===== src/rtl/qa_rcc_pkg.sv =====
// Shared definitions for the key debounce block: FSM state encoding,
// 50 MHz default timing constants and a small helper for sizing counters.
// The optional auto-repeat feature is controlled by QA_KEY_AUTOREPEAT_EN.
package qa_rcc_pkg;

    // Debounce FSM states, also exported on the debug state port
    typedef enum logic [1:0] {
        ST_IDLE        = 2'd0,
        ST_PRESS_CHK   = 2'd1,
        ST_HELD        = 2'd2,
        ST_RELEASE_CHK = 2'd3
    } key_state_t;

    // Default timing at 50 MHz: 20 ms debounce, 500 ms first repeat, 100 ms repeat
    localparam int DEF_DEBOUNCE_CYCLES = 1000000;
    localparam int DEF_REPEAT_DELAY    = 25000000;
    localparam int DEF_REPEAT_PERIOD   = 5000000;

    // Largest of three timing values, used to size the shared counter width
    function automatic int max3(input int a, input int b, input int c);
        int m;
        m = a;
        if (b > m) m = b;
        if (c > m) m = c;
        return m;
    endfunction

endpackage


===== src/rtl/qa_sync2.sv =====
// Two-flop synchronizer for a single asynchronous level.
// Both flops clear to 0 on the asynchronous active-high reset.
module qa_sync2 (
    input  logic sysClk,
    input  logic sysReset,
    input  logic d,
    output logic q
);

    logic meta;

    // Capture the raw input, then re-register to resolve metastability
    always_ff @(posedge sysClk or posedge sysReset) begin
        if (sysReset) begin
            meta <= 1'b0;
            q    <= 1'b0;
        end else begin
            meta <= d;
            q    <= meta;
        end
    end

endmodule


===== src/rtl/qa_key_debounce.sv =====
// Debounces a raw mechanical key into a clean level plus one-cycle press
// and release pulses. Defining QA_KEY_AUTOREPEAT_EN adds auto-repeat press
// pulses while the key stays held; without it keyPress fires once per press.
//
// Handshake note: there is no valid/ready flow here; keyPress and keyRelease
// are single-cycle strobes that are never high together or back to back.
import qa_rcc_pkg::*;

module qa_key_debounce #(
    parameter int DEBOUNCE_CYCLES = DEF_DEBOUNCE_CYCLES,
    parameter int REPEAT_DELAY    = DEF_REPEAT_DELAY,
    parameter int REPEAT_PERIOD   = DEF_REPEAT_PERIOD
) (
    input  logic       sysClk,
    input  logic       sysReset,
    input  logic       keyIn,
    output logic       keyLevel,
    output logic       keyPress,
    output logic       keyRelease,
    output logic [1:0] dbgState
);

`ifdef QA_KEY_AUTOREPEAT_EN
    localparam int CNT_MAX = max3(DEBOUNCE_CYCLES, REPEAT_DELAY, REPEAT_PERIOD);
`else
    localparam int CNT_MAX = DEBOUNCE_CYCLES;
`endif
    localparam int CNT_W = $clog2(CNT_MAX) + 1;

    localparam logic [CNT_W-1:0] CNT_SAT  = '1;
    localparam logic [CNT_W-1:0] DEB_LAST = CNT_W'(DEBOUNCE_CYCLES - 1);

    // Reject configurations that cannot debounce or repeat meaningfully
    if (DEBOUNCE_CYCLES < 2 || REPEAT_DELAY < 1 || REPEAT_PERIOD < 1) begin : g_bad_params
        $error("qa_key_debounce: illegal timing parameters");
    end

    key_state_t       state_q, state_d;
    logic [CNT_W-1:0] cnt_q, cnt_d, cnt_inc;
    logic             key_sync;
    logic             level_d;
    logic             press_d;
    logic             release_d;
    logic             press_out_d;

    qa_sync2 u_sync (
        .sysClk   (sysClk),
        .sysReset (sysReset),
        .d        (keyIn),
        .q        (key_sync)
    );

    // Debounce counter increment, held at all-ones rather than wrapping
    assign cnt_inc = (cnt_q == CNT_SAT) ? cnt_q : cnt_q + 1'b1;

    // FSM state register and debounce counter
    always_ff @(posedge sysClk or posedge sysReset) begin
        if (sysReset) begin
            state_q <= ST_IDLE;
            cnt_q   <= '0;
        end else begin
            state_q <= state_d;
            cnt_q   <= cnt_d;
        end
    end

    // Next-state logic; the IDLE/HELD sample that starts a check counts as sample 0
    always_comb begin
        state_d   = state_q;
        cnt_d     = cnt_q;
        press_d   = 1'b0;
        release_d = 1'b0;
        case (state_q)
            ST_IDLE: begin
                if (key_sync) begin
                    state_d = ST_PRESS_CHK;
                    cnt_d   = '0;
                end
            end
            ST_PRESS_CHK: begin
                if (!key_sync) begin
                    state_d = ST_IDLE;
                    cnt_d   = '0;
                end else if (cnt_inc == DEB_LAST) begin
                    state_d = ST_HELD;
                    cnt_d   = '0;
                    press_d = 1'b1;
                end else begin
                    cnt_d = cnt_inc;
                end
            end
            ST_HELD: begin
                if (!key_sync) begin
                    state_d = ST_RELEASE_CHK;
                    cnt_d   = '0;
                end
            end
            ST_RELEASE_CHK: begin
                if (key_sync) begin
                    state_d = ST_HELD;
                    cnt_d   = '0;
                end else if (cnt_inc == DEB_LAST) begin
                    state_d   = ST_IDLE;
                    cnt_d     = '0;
                    release_d = 1'b1;
                end else begin
                    cnt_d = cnt_inc;
                end
            end
            default: begin
                state_d = ST_IDLE;
                cnt_d   = '0;
            end
        endcase
        level_d = (state_d == ST_HELD) || (state_d == ST_RELEASE_CHK);
    end

`ifdef QA_KEY_AUTOREPEAT_EN
    localparam logic [CNT_W-1:0] REP_DELAY_C  = CNT_W'(REPEAT_DELAY);
    localparam logic [CNT_W-1:0] REP_PERIOD_C = CNT_W'(REPEAT_PERIOD);

    logic [CNT_W-1:0] rep_cnt_q, rep_cnt_d, rep_inc;
    logic             rep_first_q, rep_first_d;
    logic             rep_due;
    logic             rep_fire;

    assign rep_inc = (rep_cnt_q == CNT_SAT) ? rep_cnt_q : rep_cnt_q + 1'b1;
    assign rep_due = rep_inc == (rep_first_q ? REP_DELAY_C : REP_PERIOD_C);

    // Repeat timer registers: cycles since press or last repeat, first-delay flag
    always_ff @(posedge sysClk or posedge sysReset) begin
        if (sysReset) begin
            rep_cnt_q   <= '0;
            rep_first_q <= 1'b1;
        end else begin
            rep_cnt_q   <= rep_cnt_d;
            rep_first_q <= rep_first_d;
        end
    end

    // Repeat timer keeps running through release checks; pulses only fire while
    // the key is stably held so they never crowd a release pulse
    always_comb begin
        rep_cnt_d   = rep_cnt_q;
        rep_first_d = rep_first_q;
        rep_fire    = 1'b0;
        if (state_q == ST_PRESS_CHK && state_d == ST_HELD) begin
            rep_cnt_d   = '0;
            rep_first_d = 1'b1;
        end else if (state_q == ST_HELD || state_q == ST_RELEASE_CHK) begin
            if (rep_due) begin
                rep_cnt_d   = '0;
                rep_first_d = 1'b0;
                rep_fire    = (state_q == ST_HELD) && key_sync;
            end else begin
                rep_cnt_d = rep_inc;
            end
        end else begin
            rep_cnt_d   = '0;
            rep_first_d = 1'b1;
        end
    end

    assign press_out_d = press_d | rep_fire;
`else
    assign press_out_d = press_d;
`endif

    // Registered outputs so level and pulses change on the same clock edge
    always_ff @(posedge sysClk or posedge sysReset) begin
        if (sysReset) begin
            keyLevel   <= 1'b0;
            keyPress   <= 1'b0;
            keyRelease <= 1'b0;
        end else begin
            keyLevel   <= level_d;
            keyPress   <= press_out_d;
            keyRelease <= release_d;
        end
    end

    assign dbgState = state_q;

endmodule


===== config.mk =====
export PLATFORM = ihp-sg13g2
export DESIGN_NAME = qa_key_debounce
export DESIGN_NICKNAME = d
export VERILOG_FILES = /design/src/rtl/qa_rcc_pkg.sv /design/src/rtl/qa_sync2.sv /design/src/rtl/qa_key_debounce.sv
export SDC_FILE = /design/constraint.sdc
export NUM_CORES = 1
export LEC_CHECK = 0
export ABC_AREA = 0
export BUFFER_PORTS_ARGS = -buffer_cell sg13g2_buf_4
export CORE_UTILIZATION = 45
export DETAILED_ROUTE_END_ITERATION = 16
export HOLD_SLACK_MARGIN = 0.02
export MAX_ROUTING_LAYER = Metal4
export PLACE_DENSITY_LB_ADDON = 0.25
export RECOVER_POWER = 50
export REMOVE_ABC_BUFFERS = 1
export SYNTH_ARGS = -nofsm -noshare
export SYNTH_HDL_FRONTEND = slang
export SYNTH_SLANG_ARGS = --single-unit

===== constraint.sdc =====
create_clock -name sysClk -period 4.5 [get_ports sysClk]
set_input_delay 0.9 -clock sysClk [delete_from_list [all_inputs] [get_ports sysClk]]
set_output_delay 0.9 -clock sysClk [all_outputs]
set_load 0.005 [all_outputs]

==> results of run 1 <==
[cell families (layout without fill, tap and decap cells)]
family | count (synthesis) | after routing | synth area share [%]
compound gates | 59 | 59 | 19.0
xor+xnor | 2 | 2 | 0.901
buf+inv | 31 | 46 | 7.38
flops | 27 | 27 | 41.1
mux | 7 | 7 | 4.11
simple gates | 93 | 93 | 27.5
[through the flow]
step | setup WS (ps) | std cells
6_report | 2830 | 234
5_1_grt | 2760 | 234
4_1_cts | 2910 | 234
3_5_place_dp | 2740 | 228
3_3_place_gp | 2750 | 228
2_1_floorplan | 2930 | 205
[power groups by stage]
stage	clock (mW)	combinational (mW)	sequential, mW
6_report	0.0912	0.0162	0.327
3_5_place_dp	0	0.0162	0.332
5_1_grt	0.104	0.0182	0.327
2_1_floorplan	0	0.00976	0.331
3_3_place_gp	0	0.0163	0.332
4_1_cts	0.0947	0.0163	0.327
[worst max-delay path: stages]
cell	delay, ps
dlygate4sd2_1	190
inv_1	110
buf_1	230
buf_1	260
[registers in the layout, indices dropped and copies added (netlist names)]
register,count
u_sync.q,1
keyLevel,1
keyPress,1
cnt_q,21
u_sync.meta,1
keyRelease,1
dbgState,1
[area by class of cell]
type,instances,area [µm²],area share (%)
flip-flops and latches,27,1320,39.3
clock buffers,5,72.6,2.15
inverters,17,92.5,2.75
multi-input cells,161,1660,49.2
repair buffers,23,218,6.46
clock inverters,1,5.44,0.162
[synth_stat cells]
cell	count	area share, %
nor2_1	13	2.9
buf_2	2	0.56
and2_1	9	2.5
buf_1	9	2.0
a21o_1	10	3.9
and3_2	1	0.39
inv_1	17	2.9
a21oi_1	10	2.8
xnor2_1	1	0.45
and3_1	2	0.79
and4_1	10	4.5
buf_4	1	0.45
nand3b_1	3	1.2
o21ai_1	31	8.7
a22oi_1	1	0.34
dfrbpq_1	27	41
nand3_1	9	2.5
buf_8	2	1.5
or2_1	1	0.28
and4_2	1	0.51
nor3_1	5	1.4
mux2_1	4	2.3
a221oi_1	7	3.2
mux2_2	3	1.9
nand2_1	21	4.7
nor2b_1	1	0.28
nand2b_1	6	1.7
or3_1	1	0.39
nor4_1	3	1.0
xor2_1	1	0.45
nand4_1	7	2.4
[metal layers]
layer,global-route usage (%),vias to the layer above
Metal5,-,-
Metal4,0.101,0
Metal3,9.45,20
Metal2,14.7,759
Metal1,-,833
[path summary, 6_finish.rpt]
kind	slack [ps]	depth (start not counted)	end
max in group sysClk	2910	6	cnt_q[16]
min	200	0	u_sync.q
max	2830	4	cnt_q[7]
min in group asynchronous	1140	2	keyLevel
min reg2reg	200	0	u_sync.q
max reg2reg	2910	6	cnt_q[16]
==> run_results.csv, run 1 <==
group,metric,value,unit
run_status,status,"complete, no violations",
power,total_leakage_power,235,nW
critical_path,critical_path_class,"input port to async pin",
route,metal3_wirelength,2590,µm
worst_hold_path,min_from,"u_sync.meta",
clock_network,clock_tree_from_tritoncts,"built",
power,fin_total_pwr,435,µW
synth,synth-seq-area-share,41.1,%
placement,finalWeightedCongestion,0.533,
synth,number_of_library_cell_types_mapped_by_synthesis,31,
sta,max-slew-margin-rel,82.1,%
layout,highest_count_cells_in_the_layout_ignoring_fill_and_taps,"o21ai_1 (31), dfrbpq_1 (27), nand2_1 (21), inv_1 (18), buf_1 (16)",
layout,leading_cell_type_in_the_layout_fill_and_taps_excluded,"o21ai_1",
power,total_switching_power,63.2,µW
route,drtIter0Drc,72,
power,clock_power_share,21.0,%
placement,detailed_place_hpwl,4180,µm
clock_network,tritoncts.num_buffers,5,
clock_network,clock_tree.root_cell,"buf_4",
power,sequentialPowerShare,75.3,%
clock_network,holdBufCountCts,0,
synth,yosys_warnings,1,
placement,post_dp_cell_area,3290,µm²
sta,hold_slack,204,ps
layout,finish.net_count,238,
sta,setup_tns,0,ps
sta,grt_setup_unrepaired,"no",
clock_network,ctsLongestPathBuffers,2,
critical_path,category_of_the_worst_setup_path_capture_point,"async pin",
synth,post_synth_instance_area,3220,µm²
grt,grt-ovfl-total,0,
critical_path,cp_data_arrival_time,1690,ps
grt,grt_pass1_vias,1683,
grt,global_route_wire_length_before_repair,9710,µm
route,dr.max_layer_used,"Metal4",
grt,pin_count_of_the_biggest_net_entering_global_routing,9,
route,remaining_drc_errors,0,
floorplan,die_w,120,µm
route,route.metal4.wl,115,µm
sta,final_min_period_over_clock_period,37.2,%
power,p_sw_share,14.5,%
grt,grt_antenna_before_repair,0,
floorplan,num_rows,22,
clock_network,clock_latency_on_the_worst_skew_pair,200,ps
clock_network,postCtsSetupBuffers,0,
power,internal_power,371,µW
floorplan,start_util,46.1,%
layout,layout.filler_cells,427,
critical_path,crit_required,4520,ps
sta,timing_max_transition_violations_final,0,
worst_hold_path,min-delay-path-class,"register to register",
synth,synth_seq_cells,27,
layout,post-route-util,48.2,%
sta,setup_viol,0,
clock_network,path_clk_slew,50,ps
critical_path,start_kind,"input port",
route,drt_wl_total,5540,µm
route,wirelength_metal2,2830,µm
grt,grt_use_total,8.21,%
clock_network,h-tree-depth,2,
sta,final_critical_path_time_including_i_o_delays_and_setup,1670,ps
route,routed-via-count,1612,
clock_network,cts_repair_resize_count,0,
placement,port-buffer-count,7,
sta,pins_over_their_fanout_limit,0,
sta,timing_hold_violations_final,0,
floorplan,die_height,120,µm
sta,clock-skew-final,7.14,ps
critical_path,startpoint,"sysReset",
critical_path,cp_max_fo,8,
route,ant_nets,0,
power,power.density_cell_area,129,nW/µm²
layout,synthToLayoutAreaGrowth,4.62,%
route,detail_route.first_pass.iterations,4,
floorplan,die_area,14300,µm²
sta,max_slew.worst_pin.slew,450,ps
critical_path,reg2reg_from,"cnt_q[0]",
layout,antenna_cells,0,
synth,synthesis.instances,219,
route,vias_per_cell,6.89,
floorplan,nWellTaps,0,
floorplan,core-area,6990,µm²
run,maxCapViolations,0,
layout,final_area,3370,µm²
route,detail_route.wl_per_cell,23.7,µm
power,share_comb_of_total_power,3.7,%
sta,achievable-frequency,598,MHz
power,power.ir.vdd_worst,0.969,mV
synth,syn-mean-instance-area,14.7,µm²
clock_network,numClockSinks,27,
layout,drive_above_1_share,4.27,%
floorplan,pin_count,8,
No activity file was read; power rests on OpenSTA's default activity.
==> inputs of run 2 (changes only) <==
- ABC_AREA: 0 -> 1
- clock period: 4.5 -> 1.5 ns (I/O delays scaled with it)
==> run 2 against run 1 <==
  * The flow now finishes with violations (setup timing)
  * Synthesized area down 13%
  * Utilization up 19 points
  * Count of clock-buffer cells in the layout unchanged
  * Sequential power rose to 3.0 times the previous value
  * Total power rose to 3.0 times the previous value
  * Critical path depth up 14
  * First-iteration DRC count up 130%
==> run_results.csv, run 2 <==
group,metric,value,unit
synth,synth_compound_area_share,8.67,%
sta,final_critical_path_time_including_i_o_delays_and_setup,2210,ps
placement,post_place_cells,253,
layout,post-route-util,67.0,%
layout,antenna_cells,0,
sta,timing_hold_violations_final,0,
synth,yosysTopAreaCellShare,47.2,%
critical_path,category_of_the_worst_setup_path_capture_point,"register",
clock_network,h-tree-depth,2,
layout,finish.net_count,314,
synth,synthMuxAreaShare,0,%
layout,highest_count_cells_in_the_layout_ignoring_fill_and_taps,"buf_1 (98), nand2_1 (40), dfrbpq_1 (23), inv_1 (21), o21ai_1 (17)",
synth,ys_top_cells_by_count,"nand2_1 (43), dfrbpq_1 (27), inv_1 (22)",
power,power.density_cell_area,331,nW/µm²
synth,syn-mean-instance-area,14.8,µm²
critical_path,cp_data_arrival_time,2300,ps
placement,finalWeightedCongestion,0.596,
synth,netlist_top_cells_area,"dfrbpq_1 (47%), nand2_1 (11%), o21ai_1 (5.5%)",
route,remaining_drc_errors,0,
grt,grt_use_total,9.79,%
layout,synthToLayoutAreaGrowth,41.4,%
synth,synth.most_common_cell,"nand2_1",
clock_network,numClockSinks,27,
synth,number_of_library_cell_types_mapped_by_synthesis,27,
synth,synthSimpleGateAreaFrac,32.0,%
route,drt_wl_total,7040,µm
sta,clock-skew-final,7.93,ps
synth,synth_comb_area_leader,"simple AND/OR/NAND/NOR gates",
layout,leading_cell_type_in_the_layout_fill_and_taps_excluded,"buf_1",
critical_path,cp_top_family,"simple AND/OR/NAND/NOR gates",
clock_network,clock_latency_on_the_worst_skew_pair,200,ps
synth,synth-seq-area-share,47.2,%
power,total_leakage_power,147,nW
worst_hold_path,min-delay-path-class,"register to register",
synth,synthesis.instances,190,
route,route.metal4.wl,728,µm
sta,setup_viol,25,
clock_network,path_clk_slew,50,ps
sta,max_slew.worst_pin.slew,281,ps
placement,detailed_place_hpwl,4000,µm
floorplan,die_height,114,µm
sta,achievable-frequency,452,MHz
floorplan,pin_count,8,
sta,grt_setup_unrepaired,"yes",
critical_path,critPathMostFrequentCell,"nand3_1",
grt,pin_count_of_the_biggest_net_entering_global_routing,9,
run_status,failing_checks,"setup timing",
clock_network,clock_tree_from_tritoncts,"built",
sta,timing.final.ws_setup,-715,ps
clock_network,ctsLongestPathBuffers,2,
critical_path,start_kind,"register",
layout,drive_above_1_share,18.7,%
floorplan,die_w,114,µm
sta,hold_slack,200,ps
sta,final_min_period_over_clock_period,148,%
clock_network,tritoncts.num_buffers,5,
critical_path,critical_path_class,"register to register",
critical_path,cp.buffers_inverters,4,
floorplan,die_area,13000,µm²
floorplan,start_util,47.4,%
placement,port-buffer-count,7,
run,maxCapViolations,0,
synth,synth_xor_area_share,5.18,%
critical_path,cp_cell_sequence,"nand2_2 > nor2_2 > nand4_1 > nor3_2 > nand3_1 > nor3_2 > nand3_1 > buf_4 > nor3_2 > nand3_1 > nor3_2 > buf_1 > a21oi_2 > nand3_1 > buf_2 > buf_1 > nand3_1 > nand2_1",
synth,post_synth_instance_area,2800,µm²
sta,max-slew-margin-rel,88.8,%
run_status,status,"complete, but fails checks",
route,detail_route.wl_per_cell,22.7,µm
power,power.ir.vdd_worst,2.79,mV
sta,timing_max_transition_violations_final,0,
sta,setup_tns,-15360,ps
critical_path,cp_max_fo,3,
synth,netlist.top_cell.by_area,"dfrbpq_1",
layout,top_register,"cnt_q",
floorplan,nWellTaps,0,
critical_path,highest_delay_cell_along_the_critical_path,"dfrbpq_2",
power,fin_total_pwr,1.31,mW
layout,layout.cells.non_filler,310,
critical_path,crit_required,1580,ps
synth,yosys_warnings,1,
sta,pins_over_their_fanout_limit,0,
grt,grt_antenna_before_repair,0,
route,ant_nets,0,
synth,synth-main-ff-cell,"dfrbpq_1",
layout,largest_register_ffs,21,
route,drtIter0Drc,162,
route,detail_route.first_pass.iterations,4,
route,vias_per_cell,6.04,
floorplan,core-area,5910,µm²
critical_path,slowest_delay,210,ps
route,wirelength_metal2,3880,µm
route,metal3_wirelength,2430,µm
floorplan,num_rows,20,
grt,global_route_wire_length_before_repair,10100,µm
clock_network,clock_tree.root_cell,"buf_4",
synth,synth_seq_cells,27,
grt,grt-ovfl-total,0,
route,routed-via-count,1873,
grt,grt_pass1_vias,1670,
run 2: cell count changes after synthesis, sizes merged, moves of 5 or more:
cell	delta
nand2	+23
o21ai	-14
and4	-11
and2	-9
buf	-9
a21o	-8
xnor2	+8
a221oi	-7
mux2	-7
nand3	+7
inv	+5
nor3	+5
run 2: logic make-up (layout without fill, tap and decap cells):
| group | after synthesis | after routing |
|---|---|---|
| buf+inv | 28 | 148 |
| flops | 27 | 27 |
| simple gates | 99 | 99 |
| xor+xnor | 10 | 10 |
| compound gates | 26 | 26 |
run 2: repair_timing:
item | CTS | global route
endpoints found under the setup margin | 25 | 25
pin swaps | 12 | 13
setup buffers | 53 | 14
gates resized for setup | 14 | 27
hold buffers | 0 | 0
endpoints found under the hold margin | 0 | 0
run 2: path summary, 6_finish.rpt:
kind / to / depth (start not counted) / slack (ps) / start
min in group asynchronous: cnt_q[4] / 2 / 630 / sysReset
min reg2reg: u_sync.q / 0 / 200 / u_sync.meta
max: cnt_q[18] / 18 / -710 / cnt_q[2]
max in group asynchronous: cnt_q[13] / 3 / 600 / sysReset
min: u_sync.q / 0 / 200 / u_sync.meta
max reg2reg: cnt_q[18] / 18 / -710 / cnt_q[2]
run 2: layout make-up:
cell class              count  area [µm²]
repair buffers            120        1070
clock buffers               5        72.6
clock inverters             1        5.44
multi-input cells         135        1360
flip-flops and latches     27        1330
fillers                   289        1950
inverters                  22         123
run 2: power breakdown:
part	total, mW	internal [mW]	switching, mW
registers	0.981	0.977	0.00414
clock network	0.275	0.125	0.149
logic	0.0550	0.0179	0.0371
run 2: metrics by stage:
stage | instance area, µm² | worst slack [ps]
final | 3960 | -715
after global routing | 3960 | -879
after CTS | 3740 | -575
after detailed placement | 3290 | -639
after global placement | 3290 | -526
after floorplan | 2730 | -856
run 2: metal layers:
metal | up-vias | global-route usage [%] | share of wire [%]
Metal1 | 885 | - | -
Metal4 | 0 | 0.0746 | 10
Metal3 | 135 | 9.24 | 34
Metal2 | 853 | 20.2 | 55
Metal5 | - | - | 0
==> inputs of run 3 (changes only) <==
- SETUP_SLACK_MARGIN: unset -> 0.05
==> run 3 against run 2 <==
  * Critical endpoint is now cnt_q[3]
  * Flip-flop and latch count did not move
  * Largest power group unchanged
  * The run still ends with setup timing unresolved
  * Clock power rose by 2%
  * Non-clock buffer count rose by 3
  * Wire length rose by 2.1%
  * Total power rose by 0.38%
==> run_results.csv, run 3 (synthesis results as in run 2) <==
group,metric,value,unit
run_status,status,"complete, but fails checks",
run_status,failing_checks,"setup timing",
clock_network,path_clk_slew,50,ps
power,total_leakage_power,146,nW
sta,setup_viol,25,
power,power.density_cell_area,329,nW/µm²
critical_path,highest_delay_cell_along_the_critical_path,"dfrbpq_2",
critical_path,crit_required,1590,ps
sta,max_slew.worst_pin.slew,279,ps
route,ant_nets,0,
critical_path,startpoint,"cnt_q[1]",
sta,grt_setup_unrepaired,"yes",
clock_network,holdBufCountCts,0,
sta,pins_over_their_fanout_limit,0,
sta,final_min_period_over_clock_period,150,%
critical_path,critPathMostFrequentCell,"buf_1",
grt,grt-ovfl-total,0,
critical_path,cp_max_fo,6,
worst_hold_path,min-delay-path-class,"register to register",
layout,drive_above_1_share,19.5,%
route,vias_per_cell,6.02,
floorplan,die_w,114,µm
clock_network,ctsLongestPathBuffers,2,
clock_network,numClockSinks,27,
layout,layout.filler_cells,283,
sta,achievable-frequency,444,MHz
floorplan,start_util,47.4,%
floorplan,die_height,114,µm
route,routed-via-count,1884,
layout,top_register,"cnt_q",
layout,largest_register_ffs,21,
grt,grt_antenna_before_repair,0,
grt,grt_use_total,9.79,%
layout,synthToLayoutAreaGrowth,42.6,%
layout,highest_count_cells_in_the_layout_ignoring_fill_and_taps,"buf_1 (98), nand2_1 (40), dfrbpq_1 (23), inv_1 (21), o21ai_1 (17)",
floorplan,nWellTaps,0,
critical_path,critical_path_class,"register to register",
grt,grt_pass1_vias,1670,
layout,finish.net_count,317,
clock_network,clock_latency_on_the_worst_skew_pair,200,ps
sta,timing.final.ws_setup,-753,ps
critical_path,cp_data_arrival_time,2340,ps
sta,final_critical_path_time_including_i_o_delays_and_setup,2250,ps
layout,layout.cells.non_filler,313,
route,drtIter0Drc,243,
sta,hold_slack,211,ps
critical_path,cp_cell_sequence,"nand2_2 > nor2_2 > buf_1 > buf_1 > buf_1 > nand2_1 > xnor2_1 > nor4_2 > nand2b_1 > nor3_2 > nand3b_1 > nor2_2 > nor2b_2 > nand2_2 > nor2_2 > nand3_1 > buf_2 > buf_8 > buf_1 > nand3_1 > nand2_1",
run,maxCapViolations,0,
route,drt_wl_total,7180,µm
critical_path,start_kind,"register",
route,detail_route.first_pass.iterations,4,
clock_network,h-tree-depth,2,
critical_path,slowest_delay,210,ps
clock_network,tritoncts.num_buffers,5,
critical_path,category_of_the_worst_setup_path_capture_point,"register",
layout,post-route-util,67.6,%
sta,timing_max_transition_violations_final,0,
clock_network,clock_tree_from_tritoncts,"built",
power,fin_total_pwr,1.32,mW
grt,pin_count_of_the_biggest_net_entering_global_routing,9,
worst_hold_path,min_from,"u_sync.meta",
placement,post_place_cells,253,
floorplan,pin_count,8,
layout,antenna_cells,0,
floorplan,core-area,5910,µm²
sta,max-slew-margin-rel,88.9,%
placement,detailed_place_hpwl,4000,µm
critical_path,reg2reg_from,"cnt_q[1]",
route,remaining_drc_errors,0,
critical_path,cp.buffers_inverters,6,
layout,leading_cell_type_in_the_layout_fill_and_taps_excluded,"buf_1",
placement,finalWeightedCongestion,0.596,
power,power.ir.vdd_worst,4.52,mV
sta,timing_hold_violations_final,0,
route,detail_route.wl_per_cell,23.0,µm
grt,global_route_wire_length_before_repair,10100,µm
clock_network,clock_tree.root_cell,"buf_4",
placement,port-buffer-count,7,
floorplan,num_rows,20,
floorplan,die_area,13000,µm²
critical_path,cp_top_family,"simple AND/OR/NAND/NOR gates",
sta,clock-skew-final,10.1,ps
-- run 3: cell types whose count changed in the layout (fill, tap and decap cells not counted) --
cell and delta:
buf_16 -1, buf_2 +1, buf_8 +3
-- run 3: per-layer routing --
| metal | global-route usage, % | up-vias | share of wire (%) | routed length [µm] |
|---|---|---|---|---|
| Metal2 | 20.2 | 842 | 55 | 3930 |
| Metal3 | 9.24 | 152 | 33 | 2400 |
| Metal5 | - | - | 0 | 0 |
| Metal4 | 0.0746 | 0 | 12 | 851 |
| Metal1 | - | 890 | - | - |
-- run 3: through the flow --
step,setup slack (ps),instance area (µm²),setup TNS [ps]
2_1_floorplan,-856,2730,-16590
3_3_place_gp,-526,3290,-10690
3_5_place_dp,-639,3290,-12710
4_1_cts,-575,3740,-12300
5_1_grt,-904,4000,-20010
6_report,-753,4000,-16120
-- run 3: timing repair --
item                                    in CTS  in global routing
endpoints found under the setup margin      25                 25
setup buffers                               53                 13
hold endpoints to repair                     0                  0
gates resized for setup                     14                 30
pin swaps                                   12                 22
-- run 3: area by class of cell --
type	count	area, µm²	area share (%)
multi-input combinational	135	1360	34.0
sequential	27	1330	33.3
timing repair buffer	123	1100	27.6
inverter	22	123	3.09
clock buffer	5	72.6	1.82
clock inverter	1	5.44	0.136
-- run 3: final timing paths --
path                                  end  cells past startpoint  slack (ps)
min in group asynchronous        cnt_q[4]                      2         620
worst max-delay path             cnt_q[3]                     21        -750
worst max register to register   cnt_q[3]                     21        -750
worst min-delay path             u_sync.q                      0         210
max in group asynchronous       cnt_q[13]                      3         600
worst min register to register   u_sync.q                      0         210
-- run 3: power by group --
part / switching, mW / internal (mW)
sequential: 0.00445 / 0.977
clock: 0.154 / 0.126
combinational: 0.0367 / 0.0180
-- run 3: worst reg2reg max path: cells and delay by family, from the launching register on --
family / cells / stage delay (ps)
buffers and inverters: 6 / 510
DFF: 1 / 210
and+or+nand+nor: 14 / 1260
xor gates and xnor gates: 1 / 160
